## config.mk

```make
export PLATFORM = asap7
export DESIGN_NAME = uart_tx_flat
export DESIGN_NICKNAME = d
export VERILOG_FILES = /design/src/rtl/uart_tx_if.sv /design/src/rtl/uart_tx.sv /design/src/flat_wrapper.sv
export SDC_FILE = /design/constraint.sdc
export NUM_CORES = 1
export LEC_CHECK = 0
export CORE_MARGIN = 1.2
export CORE_UTILIZATION = 50
export CORNER = WC
export DETAILED_ROUTE_END_ITERATION = 8
export DONT_BUFFER_PORTS = 1
export PLACE_DENSITY = 0.68
export SETUP_SLACK_MARGIN = 10.0
export SYNTH_ARGS = -nofsm -noshare
export SYNTH_HDL_FRONTEND = slang
export SYNTH_SLANG_ARGS = --single-unit
```

## constraint.sdc

```tcl
# times in ps, capacitances in fF
create_clock -name clk -period 580 [get_ports clk]
set_input_delay 29 -clock clk [delete_from_list [all_inputs] [get_ports clk]]
set_output_delay 29 -clock clk [all_outputs]
set_load 0.5 [all_outputs]
```

## src/rtl/uart_tx_if.sv

```systemverilog
// Byte handshake between the result formatter and the UART transmitter FIFO.
interface uart_tx_if;
    logic [7:0] Datain;
    logic       Datain_valid;
    logic       Datain_ready;

    modport master (output Datain, output Datain_valid, input Datain_ready);
    modport slave  (input Datain, input Datain_valid, output Datain_ready);
endinterface

```

## src/rtl/uart_tx.sv

```systemverilog
// Buffered 8N1/8N2 UART transmitter: small byte FIFO feeding a start/data/stop
// serializer, with frames sent back-to-back while the FIFO holds data.
module uart_tx #(
    parameter int unsigned CLKS_PER_BIT = 435,
    parameter int unsigned STOP_BITS    = 1,
    parameter int unsigned FIFO_DEPTH   = 4
) (
    input  logic     clk,
    input  logic     rst,
    uart_tx_if.slave in_if,
    output logic     TXD,
    output logic     tx_busy
);
    localparam int unsigned PW = $clog2(FIFO_DEPTH);
    localparam int unsigned CW = PW + 1;
    localparam int unsigned BW = (CLKS_PER_BIT > 1) ? $clog2(CLKS_PER_BIT) : 1;

    typedef enum logic [1:0] {IDLE, START, DATA, STOP} state_t;

    state_t        state;
    logic [7:0]    mem [FIFO_DEPTH];
    logic [PW-1:0] wr_ptr;
    logic [PW-1:0] rd_ptr;
    logic [CW-1:0] count;
    logic [BW-1:0] baud;
    logic [2:0]    bit_cnt;
    logic [7:0]    shift;
    logic          push;
    logic          pop;
    logic          strobe;
    logic          stop_done;

    assign in_if.Datain_ready = (count != CW'(FIFO_DEPTH));
    assign push      = in_if.Datain_valid && in_if.Datain_ready;
    assign strobe    = (state != IDLE) && (baud == BW'(CLKS_PER_BIT - 1));
    assign stop_done = strobe && (state == STOP) && (bit_cnt == 3'(STOP_BITS - 1));
    // Pops only happen when the serializer is ready to load: from IDLE, or
    // straight out of the last stop bit so consecutive frames have no gap.
    assign pop       = (count != '0) && ((state == IDLE) || stop_done);
    assign tx_busy   = (state != IDLE) || (count != '0);

    always_ff @(posedge clk) begin
        if (push) begin
            mem[wr_ptr] <= in_if.Datain;
        end
    end

    always_ff @(posedge clk) begin
        if (rst) begin
            state   <= IDLE;
            TXD     <= 1'b1;
            wr_ptr  <= '0;
            rd_ptr  <= '0;
            count   <= '0;
            baud    <= '0;
            bit_cnt <= '0;
            shift   <= '0;
        end else begin
            if (push) wr_ptr <= wr_ptr + 1'b1;
            if (pop)  rd_ptr <= rd_ptr + 1'b1;
            case ({push, pop})
                2'b10:   count <= count + 1'b1;
                2'b01:   count <= count - 1'b1;
                default: count <= count;
            endcase

            if ((state == IDLE) || strobe) baud <= '0;
            else                           baud <= baud + 1'b1;

            case (state)
                IDLE: begin
                    TXD     <= 1'b1;
                    bit_cnt <= '0;
                    if (pop) begin
                        shift <= mem[rd_ptr];
                        TXD   <= 1'b0;
                        state <= START;
                    end
                end
                START: begin
                    if (strobe) begin
                        TXD     <= shift[0];
                        bit_cnt <= '0;
                        state   <= DATA;
                    end
                end
                DATA: begin
                    if (strobe) begin
                        if (bit_cnt == 3'd7) begin
                            TXD     <= 1'b1;
                            bit_cnt <= '0;
                            state   <= STOP;
                        end else begin
                            shift   <= shift >> 1;
                            TXD     <= shift[1];
                            bit_cnt <= bit_cnt + 3'd1;
                        end
                    end
                end
                STOP: begin
                    if (stop_done) begin
                        bit_cnt <= '0;
                        if (pop) begin
                            shift <= mem[rd_ptr];
                            TXD   <= 1'b0;
                            state <= START;
                        end else begin
                            state <= IDLE;
                        end
                    end else if (strobe) begin
                        bit_cnt <= bit_cnt + 3'd1;
                    end
                end
                default: state <= IDLE;
            endcase
        end
    end
endmodule
```

## src/flat_wrapper.sv

```systemverilog
// flat-port wrapper written by rule: the top's interface ports become plain ports
module uart_tx_flat 
#(
    parameter int unsigned CLKS_PER_BIT = 435,
    parameter int unsigned STOP_BITS    = 1,
    parameter int unsigned FIFO_DEPTH   = 4
)
  (clk, rst, TXD, tx_busy, in_if_Datain, in_if_Datain_valid, in_if_Datain_ready);
  uart_tx_if in_if_i ();
  input  logic clk;
  input  logic rst;
  output logic TXD;
  output logic tx_busy;
  input wire logic [$bits(in_if_i.Datain)-1:0] in_if_Datain;
  input wire logic [$bits(in_if_i.Datain_valid)-1:0] in_if_Datain_valid;
  output wire logic [$bits(in_if_i.Datain_ready)-1:0] in_if_Datain_ready;
  assign in_if_i.Datain = in_if_Datain;
  assign in_if_i.Datain_valid = in_if_Datain_valid;
  assign in_if_Datain_ready = in_if_i.Datain_ready;
  uart_tx #(.CLKS_PER_BIT(CLKS_PER_BIT), .STOP_BITS(STOP_BITS), .FIFO_DEPTH(FIFO_DEPTH)) u_core (.clk(clk), .rst(rst), .in_if(in_if_i), .TXD(TXD), .tx_busy(tx_busy));
endmodule
```

# After elaboration in Yosys (flattened, before gate mapping)

Memories as Yosys holds them, arrays and structs flattened. A register that Yosys moved wholly into a read port is not among the register bits.
Cells that the tools add are included.

RAM bits: 32
Output and inout port bits: 3
Register bits after elaboration: 30
Input bits: 11
Memories kept: 1

Reductions and logical operators: 19
Eq/ne operators: 16
$add $sub $neg: 6
Muxes and demuxes: 30

Memory list:

| name       | words | bits a word | rd ports | clocked after Yosys merged registers in | write ports | RTL line      | text |
|---|---|---|---|---|---|---|---|
| u_core.mem | 4     | 8           | 1        | 1                                       | 1           | uart_tx.sv:21 | `logic [7:0] mem [FIFO_DEPTH];` |

Operators with widths:

| cell                                                                    | number |
|---|---|
| 8-bit 2-to-1 mux                                                        | 4 |
| 8-bit one-hot mux with 3 select lines                                   | 1 |
| 3-bit 2-to-1 mux                                                        | 5 |
| 2-bit 2-to-1 mux                                                        | 7 |
| 2-bit by 1-bit inequality test with 1-bit output, second input constant | 6 |
| 3-bit one-hot mux with 4 select lines                                   | 1 |
| 9-bit by 1-bit adder with 9-bit output, second input constant           | 1 |
| 9-bit == test, second input constant                                    | 1 |
| 1-bit 2-to-1 mux                                                        | 9 |
| 2-bit one-hot mux with 4 select lines                                   | 1 |
| 4-bit AND reduction                                                     | 2 |
| 3-bit by 1-bit adder with 3-bit output, second input constant           | 2 |
| 2-bit == test, second input constant                                    | 3 |
| 3-bit one-hot mux with 2 select lines                                   | 1 |
| 3-bit nonzero test                                                      | 2 |
| 1-bit logical AND                                                       | 5 |
| 5-bit AND reduction                                                     | 1 |
| 2-bit by 1-bit adder with 2-bit output, second input constant           | 2 |
| 2-bit by 1-bit == test with 1-bit output, second input constant         | 2 |
| 1-bit one-hot mux with 4 select lines                                   | 1 |
| 2-bit nonzero test                                                      | 2 |
| 3-bit == test, second input constant                                    | 1 |
| 3-bit logical NOT                                                       | 1 |
| 1-bit logical OR                                                        | 3 |
| 7 further kinds                                                         | 7 |

# Depth between registers and ports, before layout

Gate-level depths: netlist of the first run.

Depth in word-level cells: 9
Mapped depth: 9
Gate-level depth less buffers: 6

# Worst setup path after synthesis of the first run

Ideal clock, no wire load.

Path kind: flip-flop to flip-flop
Start: register u_core.baud[4]
End: register u_core.shift[5]
Period minus slack after synthesis: 440.8 ps
Library setup time: 28.3 ps
Stages on the path, launching flop included: 8
Slack: 139.2 ps
Arrival time: 412.5 ps
Path through: DFFHQNx1 -> OR4x1 -> NOR3x1 -> AND4x1 -> OA222x2 -> BUFx12f -> AND3x1 -> OA21x2

Word-level cells in the longest chain between the ends: 9
Elaborated cells on any way between the ends: 12

RTL lines:

| item                                  | RTL line       | text |
|---|---|---|
| start, declared                       | uart_tx.sv:25  | `logic [BW-1:0] baud;` |
| start signal, assigned                | uart_tx.sv:68  | `else baud <= baud + 1'b1;` |
| 9-bit == test (*)                     | uart_tx.sv:35  | `assign strobe = (state != IDLE) && (baud == BW'(CLKS_PER_BIT - 1));` |
| 1-bit logical AND (*)                 | uart_tx.sv:35  |  |
| 1-bit logical AND (2 in series)       | uart_tx.sv:36  | `assign stop_done = strobe && (state == STOP) && (bit_cnt == 3'(STOP_BITS - 1));` |
| 1-bit logical OR                      | uart_tx.sv:39  | `assign pop = (count != '0) && ((state == IDLE) \|\| stop_done);` |
| 1-bit logical AND                     | uart_tx.sv:39  |  |
| 8-bit 2-to-1 mux (2 in series)        | n/a            |  |
| 8-bit one-hot mux with 3 select lines | n/a            |  |
| end signal, assigned                  | uart_tx.sv:75  | `shift <= mem[rd_ptr];` |
| end signal, assigned                  | uart_tx.sv:94  | `shift <= shift >> 1;` |
| end signal, assigned                  | uart_tx.sv:104 | `shift <= mem[rd_ptr];` |
| end, declared                         | uart_tx.sv:27  | `logic [7:0] shift;` |

Mark *: on every way between the ends. The rest lies on a longest branch, timed or not. The select of a mux whose other input is x is not followed.
A chain may end at the register's enable or synchronous reset.

# Worst setup path in the final report of the first run

Start: register u_core.count[0]
End: memory u_core.mem[3][1]

Word-level cells in the longest chain between the ends: 4

RTL lines:

| item                                   | RTL line           | text |
|---|---|---|
| start, declared                        | uart_tx.sv:24      | `logic [CW-1:0] count;` |
| start signal, assigned                 | uart_tx.sv:62      | `2'b10: count <= count + 1'b1;` |
| start signal, assigned                 | uart_tx.sv:63      | `2'b01: count <= count - 1'b1;` |
| start signal, assigned                 | uart_tx.sv:64      | `default: count <= count;` |
| 3-bit inequality test                  | uart_tx.sv:33      | `assign in_if.Datain_ready = (count != CW'(FIFO_DEPTH));` |
| named net in_if_Datain_ready           | flat_wrapper.sv:16 | `output wire logic [$bits(in_if_i.Datain_ready)-1:0] in_if_Datain_ready;` |
| 1-bit logical AND                      | uart_tx.sv:34      | `assign push = in_if.Datain_valid && in_if.Datain_ready;` |
| 1-bit 2-to-1 mux                       | uart_tx.sv:43      | `if (push) begin` |
| 1-bit 2-to-1 mux (not written as such) | uart_tx.sv:44      | `mem[wr_ptr] <= in_if.Datain;` |
| end, declared                          | uart_tx.sv:21      |  |

The timed path passes the listed nets, and every way through them passes these cells.

==> qor.csv, run 1 <==
stage,metric,value,unit
critical_path,endpoint class of the critical path,flop,
clocking,worst-case clock buffer depth,2,
floorplan,starting utilization of the core area,52.2,%
critical_path,Critical Path AT,581,ps
hold_path,worst hold path endpoint,u_core.wr_ptr[0],
clocking,CTS tree,done,
cells_and_area,Ant. Diodes,0,
clocking,number of buffers inserted for hold repair after clock tree synthesis,38,
synthesis,share of Yosys cell area claimed by the top area cell type,41.5,%
clocking,CTS buffer count,9,
cells_and_area,post-route insts no fill,460,
detailed_routing,aggregate routed wire length,704,microns
detailed_routing,first-iteration detailed-routing DRC count,90,
synthesis,Synth Instances,359,
sta,unrepaired setup endpoints after global routing,false,
synthesis,primary flip-flop cell chosen by synthesis mapping,DFFHQNx1,
global_routing,via count of the first global-routing pass,2770,
power,power density relative to cell area,7350,mW/mm^2
synthesis,Yosys Warn Count,1,
clocking,clock sink count,64,
sta,total count of max-transition violations in the final report,0,
floorplan,total die area,141,sq um
clocking,# resized after CTS,0,
synthesis,"top cells by area, synth","DFFHQNx1, NOR2x1, AO21x1",
hold_path,beginning of the worst hold path,in_if_Datain_valid,
synthesis,count of different cell masters after synthesis,28,
hold_path,Cells on Worst Hold Path,3,
sta,actual transition at the worst max-transition pin,245,ps
critical_path,top fanout value on the critical path,17,
synthesis,"top cells by count, synth","DFFHQNx1, NOR2x1, AO21x1",
critical_path,type of the worst setup path,flop to flop,
clocking,clock transition at the register clock pins on the worst setup and hold paths after CTS,48,ps
detailed_routing,Routed WL per cell,1.53,microns
job,Max-cap violations,0,
detailed_routing,Routed Antenna Nets,0,
sta,post-route minimum period,484,ps
synthesis,synthesized net count,370,
global_routing,M4 Track Usage GR,1.73,%
clocking,later-pin clock latency in the skew report,97,ps
synthesis,netlist area before placement,45.0,sq um
global_routing,"Remaining Overflow, GRT",0,
global_routing,Global Route M2 Usage,15.7,%
global_routing,largest net degree at the start of global routing,33,
synthesis,Yosys top cell by area,DFFHQNx1,
hold_path,path category of the worst min-delay check,input pin to flop,
synthesis,post-synthesis average cell area,0.125,sq um
global_routing,M3 routing resource usage after global routing,12.1,%
placement,HPWL Detailed,460,microns
synthesis,sequential fraction of the synthesis area,41.5,%
sta,Max Clock Freq,2070,MHz
critical_path,R2R Path Start,u_core.count[0],
placement,post-placement setup slack,104,ps
global_routing,Overall Global Routing Usage,6.51,%
critical_path,FF-to-FF setup slack,96,ps
placement,total placed cells including tap cells,405,
cells_and_area,fin nets,398,
cells_and_area,area delta synth->final,9.82,%
sta,Fin Setup TNS,0,ps
power,Leakage,562,nW
outcome,status,"finished, final reports clean",
sta,Setup Viol. Count Final,0,
clocking,library cell used as clock root buffer,BUFx2,
sta,final count of hold timing violations,0,
detailed_routing,DRC viols,0,
critical_path,startpoint type of the worst setup path,flop,
critical_path,destination of the worst register-to-register timing path,u_core.mem[3][1],
floorplan,Die X-Extent,11.9,microns
sta,Worst Slack Setup Final,95.9,ps
sta,headroom to the max-slew limit,23.5,%
synthesis,dominant cell by count in the synthesized netlist,DFFHQNx1,
critical_path,data required time at the worst endpoint,677,ps
placement,number of buffers added on ports,0,
sta,maximum clock skew at final layout,10.8,ps
floorplan,num ports,14,
floorplan,core outline area,86.3,sq um
critical_path,cells on worst reg2reg path,7,
floorplan,standard-cell rows,34,
power,peak supply drop,1.89,mV
sta,portion of the clock cycle consumed by the worst path in the final layout,83.5,%
floorplan,Vert. Die Dim,11.9,microns
sta,Final Hold Slack,7.71,ps
global_routing,first-pass GRT wire length,1180,microns
synthesis,synthesis-stage register bit count,64,
clocking,H-tree depth reported by CTS,3,
cells_and_area,fraction of final layout cells sized beyond drive strength 1,28.1,%
detailed_routing,iteration count of the initial detailed-routing pass,4,
placement,Placer Congestion,0.566,
detailed_routing,vias per inst,6.41,
synthesis,share of async-settable or async-resettable flops after synthesis,0,%
global_routing,peak-usage layer in the global routing report,M2,
detailed_routing,overall via count from detail_route,2950,
clocking,post-CTS setup repair buffer count,0,
metal layers:
layer	share of wire (%)	wire (microns)
M4	6.5	46
M2	44	312
M6	0	0
M5	2.3	16
M7	0	0
M3	47	328
logic make-up (layout without fill, tap and decap cells):
group                  after synthesis  count (layout)  synth area share [%]
AO/OA/AOI/OAI                       82              82                  18.5
buffers and inverters               58              91                  8.10
flip-flops                          64              64                  41.5
XOR/XNOR                             7               7                  2.49
AND/OR/NAND/NOR                    148             148                  29.4
worst max path at each step:
stage,from,cells past startpoint,to,slack (ps)
global placement,u_core.state[1],5,u_core.shift[2],109
detailed placement,u_core.state[1],5,u_core.shift[3],104
global route,u_core.count[0],7,u_core.mem[3][3],75
CTS,u_core.state[1],5,u_core.shift[3],95
floorplan,u_core.baud[4],7,u_core.shift[5],139
finish,u_core.count[0],7,u_core.mem[3][1],96
worst max-delay path, stage by stage, from the launching register on:
cell      delay [ps]
DFFHQNx1          92
INVx1             50
OR3x1             43
AND2x4            41
AND3x1           138
NOR2x1            48
AO21x1            41
BUFx2             30
cell usage in the layout, fill, tap and decap left out:
master / netlist / final
DFFHQNx1: 64 / 63
BUFx2: 10 / 49
NOR2x1: 46 / 46
AO21x1: 42 / 42
INVx1: 36 / 36
NAND2x1: 31 / 31
AND3x1: 27 / 27
OR3x1: 23 / 23
OA211x2: 19 / 19
OA21x2: 11 / 11
AND2x2: 9 / 9
AOI21x1: 5 / 5
OR2x2: 4 / 4
XOR2x2: 4 / 4
XNOR2x2: 3 / 3
OR4x1: 2 / 2
OAI21x1: 2 / 2
AND4x1: 2 / 2
INVx3: 0 / 2
BUFx4f: 0 / 2
AND2x4: 1 / 1
OA31x2: 1 / 1
NOR3x1: 1 / 1
OA222x2: 1 / 1
AO32x1: 1 / 1
NAND3x1: 1 / 1
OR4x2: 1 / 1
DFFHQNx2: 0 / 1
INVx5: 0 / 1
BUFx24: 0 / 1
registers in the layout (all words and copies together), names as in the netlist, named ones only:
| name | count |
|---|---|
| u_core.TXD | 1 |
| u_core.baud | 9 |
| u_core.bit_cnt | 3 |
| u_core.count | 3 |
| u_core.mem | 32 |
| u_core.rd_ptr | 2 |
| u_core.shift | 8 |
| u_core.state | 2 |
| u_core.wr_ptr | 2 |
cell type report:
class / count / area [sq um]
timing repair buffer: 39 / 2.84
tap: 68 / 1.98
sequential: 64 / 18.7
clock inverter: 3 / 0.248
inverter: 36 / 1.57
fill: 459 / 36.8
clock buffer: 13 / 1.40
multi-input combinational: 237 / 22.7
report_power, final:
part	internal (mW)	switching, mW	total, mW
registers	0.149	0.0242	0.174
logic	0.0680	0.0485	0.117
clock network	0.0339	0.0386	0.0725
through the flow:
step	total power [mW]	instance area (sq um)	util, %
final	0.363	49.4	57.3
after global routing	0.377	49.4	57.3
after CTS	0.363	49.4	57.2
after detailed placement	0.286	44.9	52.1
after global placement	0.285	44.9	52.1
after floorplan	0.282	45.0	-
No activity file was read; power rests on OpenSTA's default activity.
==> run 2, diff against run 1 <==
==> constraint.sdc (replaced) <==
# times in ps, capacitances in fF
create_clock -name clk -period 450 [get_ports clk]
set_input_delay 22.5 -clock clk [delete_from_list [all_inputs] [get_ports clk]]
set_output_delay 22.5 -clock clk [all_outputs]
set_load 0.5 [all_outputs]
==> run 2 against run 1 <==
- clock-buffer cell count unchanged
- register-to-register slack worse by 81 ps
- via count grew 4.6%
- cell count grew 7.6%
- worst hold slack lost 2.5 ps
- clock skew decreased by 1.3 ps
- total power grew 39%
- routed wire length grew 5.3%
- largest cell class unchanged
- highest routed layer unchanged
==> qor.csv, run 2 (synthesized netlist as in run 1, its figures left out) <==
stage,metric,value,unit
detailed_routing,first-iteration detailed-routing DRC count,90,
floorplan,Die X-Extent,11.9,microns
detailed_routing,vias per inst,6.24,
cells_and_area,fin nets,433,
cells_and_area,"leading cell types in the layout, fill and taps excluded","BUFx2, DFFHQNx1, NOR2x1",
sta,Max Clock Freq,2300,MHz
critical_path,startpoint type of the worst setup path,flop,
placement,HPWL Detailed,478,microns
cells_and_area,most common library cell in the layout ignoring fill and taps,BUFx2,
floorplan,standard-cell rows,34,
placement,total placed cells including tap cells,424,
global_routing,"Remaining Overflow, GRT",0,
critical_path,top fanout value on the critical path,6,
global_routing,largest net degree at the start of global routing,33,
hold_path,Cells on Worst Hold Path,4,
critical_path,FF-to-FF setup slack,15,ps
global_routing,first-pass GRT wire length,1250,microns
sta,post-route minimum period,435,ps
power,Leakage,643,nW
cells_and_area,fraction of final layout cells sized beyond drive strength 1,34.0,%
power,power density relative to cell area,9530,mW/mm^2
floorplan,total die area,141,sq um
power,peak supply drop,2.87,mV
critical_path,endpoint class of the critical path,flop,
sta,total count of max-transition violations in the final report,0,
cells_and_area,post-route insts no fill,495,
global_routing,via count of the first global-routing pass,2857,
detailed_routing,aggregate routed wire length,741,microns
critical_path,Critical Path AT,512,ps
clocking,clock transition at the register clock pins on the worst setup and hold paths after CTS,54,ps
job,Max-cap violations,0,
sta,headroom to the max-slew limit,67.3,%
sta,maximum clock skew at final layout,9.44,ps
global_routing,Overall Global Routing Usage,6.94,%
detailed_routing,Routed WL per cell,1.50,microns
sta,Setup Viol. Count Final,0,
critical_path,data required time at the worst endpoint,528,ps
detailed_routing,Routed Antenna Nets,0,
placement,number of buffers added on ports,0,
outcome,status,"finished, final reports clean",
floorplan,core outline area,86.3,sq um
clocking,clock sink count,64,
floorplan,starting utilization of the core area,52.2,%
clocking,H-tree depth reported by CTS,3,
detailed_routing,overall via count from detail_route,3087,
clocking,library cell used as clock root buffer,BUFx2,
clocking,worst-case clock buffer depth,2,
sta,actual transition at the worst max-transition pin,105,ps
critical_path,cells on worst reg2reg path,6,
sta,final count of hold timing violations,0,
cells_and_area,Ant. Diodes,0,
cells_and_area,area delta synth->final,17.4,%
floorplan,num ports,14,
cells_and_area,layout filler cell count,455,
detailed_routing,iteration count of the initial detailed-routing pass,4,
clocking,CTS buffer count,9,
clocking,CTS tree,done,
cells_and_area,max reg flops,32,
sta,unrepaired setup endpoints after global routing,true,
placement,Placer Congestion,0.551,
cells_and_area,biggest regs,"u_core.mem (32), u_core.baud (9), u_core.shift (8)",
detailed_routing,DRC viols,0,
cells_and_area,register containing the most flip-flops in the final layout,u_core.mem,
critical_path,type of the worst setup path,flop to flop,
sta,Fin Setup TNS,0,ps
hold_path,path category of the worst min-delay check,input pin to flop,
clocking,later-pin clock latency in the skew report,97,ps
floorplan,Vert. Die Dim,11.9,microns
sta,portion of the clock cycle consumed by the worst path in the final layout,96.6,%
[run 2: changes by cell type in the layout (fill, tap and decap cells not counted), sizes merged]
cell	change
BUF	+35
[run 2: final timing paths]
check                                  startpoint                 to
worst max-delay path               u_core.baud[4]   u_core.rd_ptr[1]
worst min-delay path              in_if_Datain[0]   u_core.mem[1][0]
worst max register to register     u_core.baud[4]   u_core.rd_ptr[1]
worst min register to register  u_core.bit_cnt[2]  u_core.bit_cnt[2]
[run 2: final cells by class]
type	instances	area, sq um	area share (%)
flip-flops and latches	64	18.7	35.3
multi-input cells	237	22.8	43.1
inverters	36	1.57	2.98
clock buffers	13	1.94	3.67
clock inverters	3	0.277	0.524
well taps	68	1.98	3.75
repair buffers	74	5.64	10.7
[run 2: through the flow]
step           instance area [sq um]  worst slack (ps)  hold WS, ps  utilization (%)  power, mW
4_1_cts                         52.2              9.51        0.879             60.5      0.502
3_3_place_gp                    46.4              14.4         34.3             53.8      0.370
5_1_grt                         52.9              5.90        0.451             61.3      0.521
6_report                        52.9              15.4         5.22             61.3      0.503
2_1_floorplan                   45.0              11.8         31.3                -      0.363
3_5_place_dp                    46.4              10.7         34.1             53.8      0.371
[run 2: repair_timing]
action / in CTS / in global routing
endpoints found under the setup margin: 9 / 2
pin swaps: 2 / 4
setup buffers: 4 / 4
hold buffers: 43 / 4
gates resized for setup: 0 / 1
hold endpoints to repair: 47 / 5
[run 2: power by group]
| part | internal, mW | switching (mW) |
|---|---|---|
| registers | 0.193 | 0.0244 |
| logic | 0.0943 | 0.0711 |
| clock network | 0.0682 | 0.0521 |
| total | 0.355 | 0.148 |
[run 2: metal layers]
layer | global-route usage (%) | vias up | wire, microns
M4 | 2.16 | 20 | 37
M1 | - | 1317 | -
M5 | 2.29 | 0 | 17
M6 | 0 | 0 | 0
M3 | 13.9 | 87 | 367
M2 | 15.6 | 1663 | 319
M7 | 0 | - | 0
[run 2: critical path: stages (launching register included)]
cell      delay, ps
DFFHQNx1         90
OR4x1            74
OR3x1            56
OA31x2           54
OR3x1            58
XOR2x2           55
AND2x4           27
==> run 3, diff against run 2 <==
--- a/config.mk
+++ b/config.mk
@@ -10,6 +10,7 @@
 export CORNER = WC
 export DETAILED_ROUTE_END_ITERATION = 8
 export DONT_BUFFER_PORTS = 1
+export HOLD_SLACK_MARGIN = 5.0
 export PLACE_DENSITY = 0.68
 export SETUP_SLACK_MARGIN = 10.0
 export SYNTH_ARGS = -nofsm -noshare
==> constraint.sdc (replaced) <==
# times in ps, capacitances in fF
create_clock -name clk -period 450 [get_ports clk]
set_input_delay 90 -clock clk [delete_from_list [all_inputs] [get_ports clk]]
set_output_delay 90 -clock clk [all_outputs]
set_load 2 [all_outputs]
==> run 3 against run 2 <==
- die area is the same
- worst setup slack lost 5.3 ps
- core utilization shrank 2.0 points
- critical path type unchanged
==> qor.csv, run 3 (synthesized netlist as in run 1, its figures left out) <==
stage,metric,value,unit
global_routing,"Remaining Overflow, GRT",0,
placement,HPWL Detailed,476,microns
critical_path,data required time at the worst endpoint,547,ps
detailed_routing,vias per inst,6.23,
critical_path,Critical-path top delay cell,DFFHQNx1,
sta,post-route minimum period,440,ps
floorplan,num ports,14,
detailed_routing,first-iteration detailed-routing DRC count,92,
cells_and_area,fraction of final layout cells sized beyond drive strength 1,29.6,%
sta,Max Clock Freq,2270,MHz
critical_path,cell chain of the critical path,"OR4x1, OR3x1, OA31x2, BUFx2, OA21x2, OA21x2, OA211x2",
cells_and_area,register containing the most flip-flops in the final layout,u_core.mem,
global_routing,first-pass GRT wire length,1200,microns
floorplan,standard-cell rows,34,
detailed_routing,Routed WL per cell,1.54,microns
global_routing,largest net degree at the start of global routing,33,
placement,total placed cells including tap cells,425,
critical_path,Critical Path AT,537,ps
sta,final count of hold timing violations,0,
clocking,clock sink count,64,
hold_path,path category of the worst min-delay check,input pin to flop,
critical_path,endpoint class of the critical path,flop,
global_routing,Overall Global Routing Usage,6.71,%
placement,total placed instance area,46.5,sq um
cells_and_area,area delta synth->final,13.6,%
clocking,later-pin clock latency in the skew report,97,ps
cells_and_area,fin nets,405,
clocking,clock transition at the register clock pins on the worst setup and hold paths after CTS,49,ps
cells_and_area,"leading cell types in the layout, fill and taps excluded","DFFHQNx1, BUFx2, NOR2x1",
floorplan,Die X-Extent,11.9,microns
cells_and_area,most common library cell in the layout ignoring fill and taps,DFFHQNx1,
critical_path,top fanout value on the critical path,6,
power,power density relative to cell area,10100,mW/mm^2
cells_and_area,final core utilization,59.3,%
clocking,H-tree depth reported by CTS,3,
critical_path,Worst path most repeated cell,OA21x2,
power,internal power,372,uW
clocking,CTS tree,done,
power,Switch Pwr,145,uW
critical_path,startpoint type of the worst setup path,flop,
sta,total count of max-transition violations in the final report,0,
clocking,worst-case clock buffer depth,2,
sta,portion of the clock cycle consumed by the worst path in the final layout,97.8,%
cells_and_area,Ant. Diodes,0,
sta,unrepaired setup endpoints after global routing,true,
clocking,CTS buffer count,9,
sta,actual transition at the worst max-transition pin,111,ps
job,Max-cap violations,0,
cells_and_area,biggest regs,"u_core.mem (32), u_core.baud (9), u_core.shift (8)",
sta,Fin Setup TNS,0,ps
detailed_routing,iteration count of the initial detailed-routing pass,4,
global_routing,via count of the first global-routing pass,2722,
power,Gate power share,31.7,%
floorplan,Vert. Die Dim,11.9,microns
sta,maximum clock skew at final layout,9.94,ps
cells_and_area,max reg flops,32,
detailed_routing,Routed Antenna Nets,0,
detailed_routing,aggregate routed wire length,720,microns
cells_and_area,final design instance area without fill,51.1,sq um
clocking,library cell used as clock root buffer,BUFx2,
detailed_routing,DRC viols,0,
floorplan,core outline area,86.3,sq um
placement,number of buffers added on ports,0,
critical_path,"Buf+Inv Stages, Crit Path",1,
critical_path,type of the worst setup path,flop to flop,
outcome,status,"finished, final reports clean",
power,peak supply drop,2.88,mV
floorplan,total die area,141,sq um
sta,Final Hold Slack,16.3,ps
sta,headroom to the max-slew limit,65.4,%
detailed_routing,overall via count from detail_route,2910,
placement,Placer Congestion,0.553,
floorplan,starting utilization of the core area,52.2,%
cells_and_area,post-route insts no fill,467,
sta,Setup Viol. Count Final,0,
critical_path,longest individual stage delay on the worst path,89,ps
power,Leakage,624,nW
critical_path,gate family responsible for the most delay along the worst path,compound AO/OA/AOI/OAI gates,
power,switching part of the total,28.0,%
power,share of power burned in registers,42.0,%
power,part of the total power dissipated in the clock network,26.3,%
-- run 3: cell types whose count changed in the layout (fill, tap and decap cells not counted) --
cell / delta
BUFx4f: +1
BUFx2: -29
BUFx24: +1
INVx3: -1
INVx5: -2
INVx1: -1
INVx2: +1
BUFx3: +3
BUFx6f: -1
-- run 3: worst min-delay path, cell delays in order --
cell     delay (ps)
NOR2x1           14
AOI21x1          20
AOI21x1          14
-- run 3: layer usage --
| layer | wire (microns) | GRT usage [%] | vias to the layer above |
|---|---|---|---|
| M2 | 311 | 15.1 | 1552 |
| M4 | 42 | 2.30 | 20 |
| M3 | 344 | 13.1 | 77 |
| M5 | 22 | 2.32 | 0 |
| M7 | 0 | 0 | - |
| M1 | - | - | 1261 |
| M6 | 0 | 0 | 0 |
-- run 3: layout make-up --
| type | count | area (sq um) |
|---|---|---|
| multi-input combinational | 237 | 22.8 |
| inverter | 36 | 1.59 |
| fill | 467 | 35.1 |
| timing repair buffer | 46 | 3.57 |
| tap | 68 | 1.98 |
| sequential | 64 | 18.7 |
| clock buffer | 16 | 2.57 |
-- run 3: power by group through the flow --
stage | registers [mW] | clock network, mW | logic (mW)
6_report | 0.217 | 0.136 | 0.164
5_1_grt | 0.219 | 0.142 | 0.174
3_5_place_dp | 0.223 | 0 | 0.150
2_1_floorplan | 0.222 | 0 | 0.142
4_1_cts | 0.217 | 0.137 | 0.159
3_3_place_gp | 0.223 | 0 | 0.149
-- run 3: path summary, 6_finish.rpt --
check,startpoint,to,slack (ps),depth (start not counted)
setup / recovery,u_core.baud[7],u_core.count[2],10,7
hold / removal,rst,u_core.bit_cnt[2],16,3
setup reg to reg,u_core.baud[7],u_core.count[2],10,7
hold reg to reg,u_core.bit_cnt[2],u_core.bit_cnt[2],85,1
-- run 3: per-stage QoR --
| step | power (mW) | worst slack, ps |
|---|---|---|
| floorplan | 0.364 | 11.8 |
| global placement | 0.372 | 14.4 |
| detailed placement | 0.373 | 10.1 |
| CTS | 0.512 | 7.47 |
| global route | 0.535 | 0.655 |
| finish | 0.517 | 10.1 |
-- run 3: repair_timing --
item / in CTS / in global routing
setup endpoints to repair: 10 / 6
setup buffers: 7 / 10
resized for setup: 0 / 4
cloned: 0 / 0
hold buffers: 9 / 0
endpoints found under the hold margin: 35 / 0
pin swaps: 2 / 4
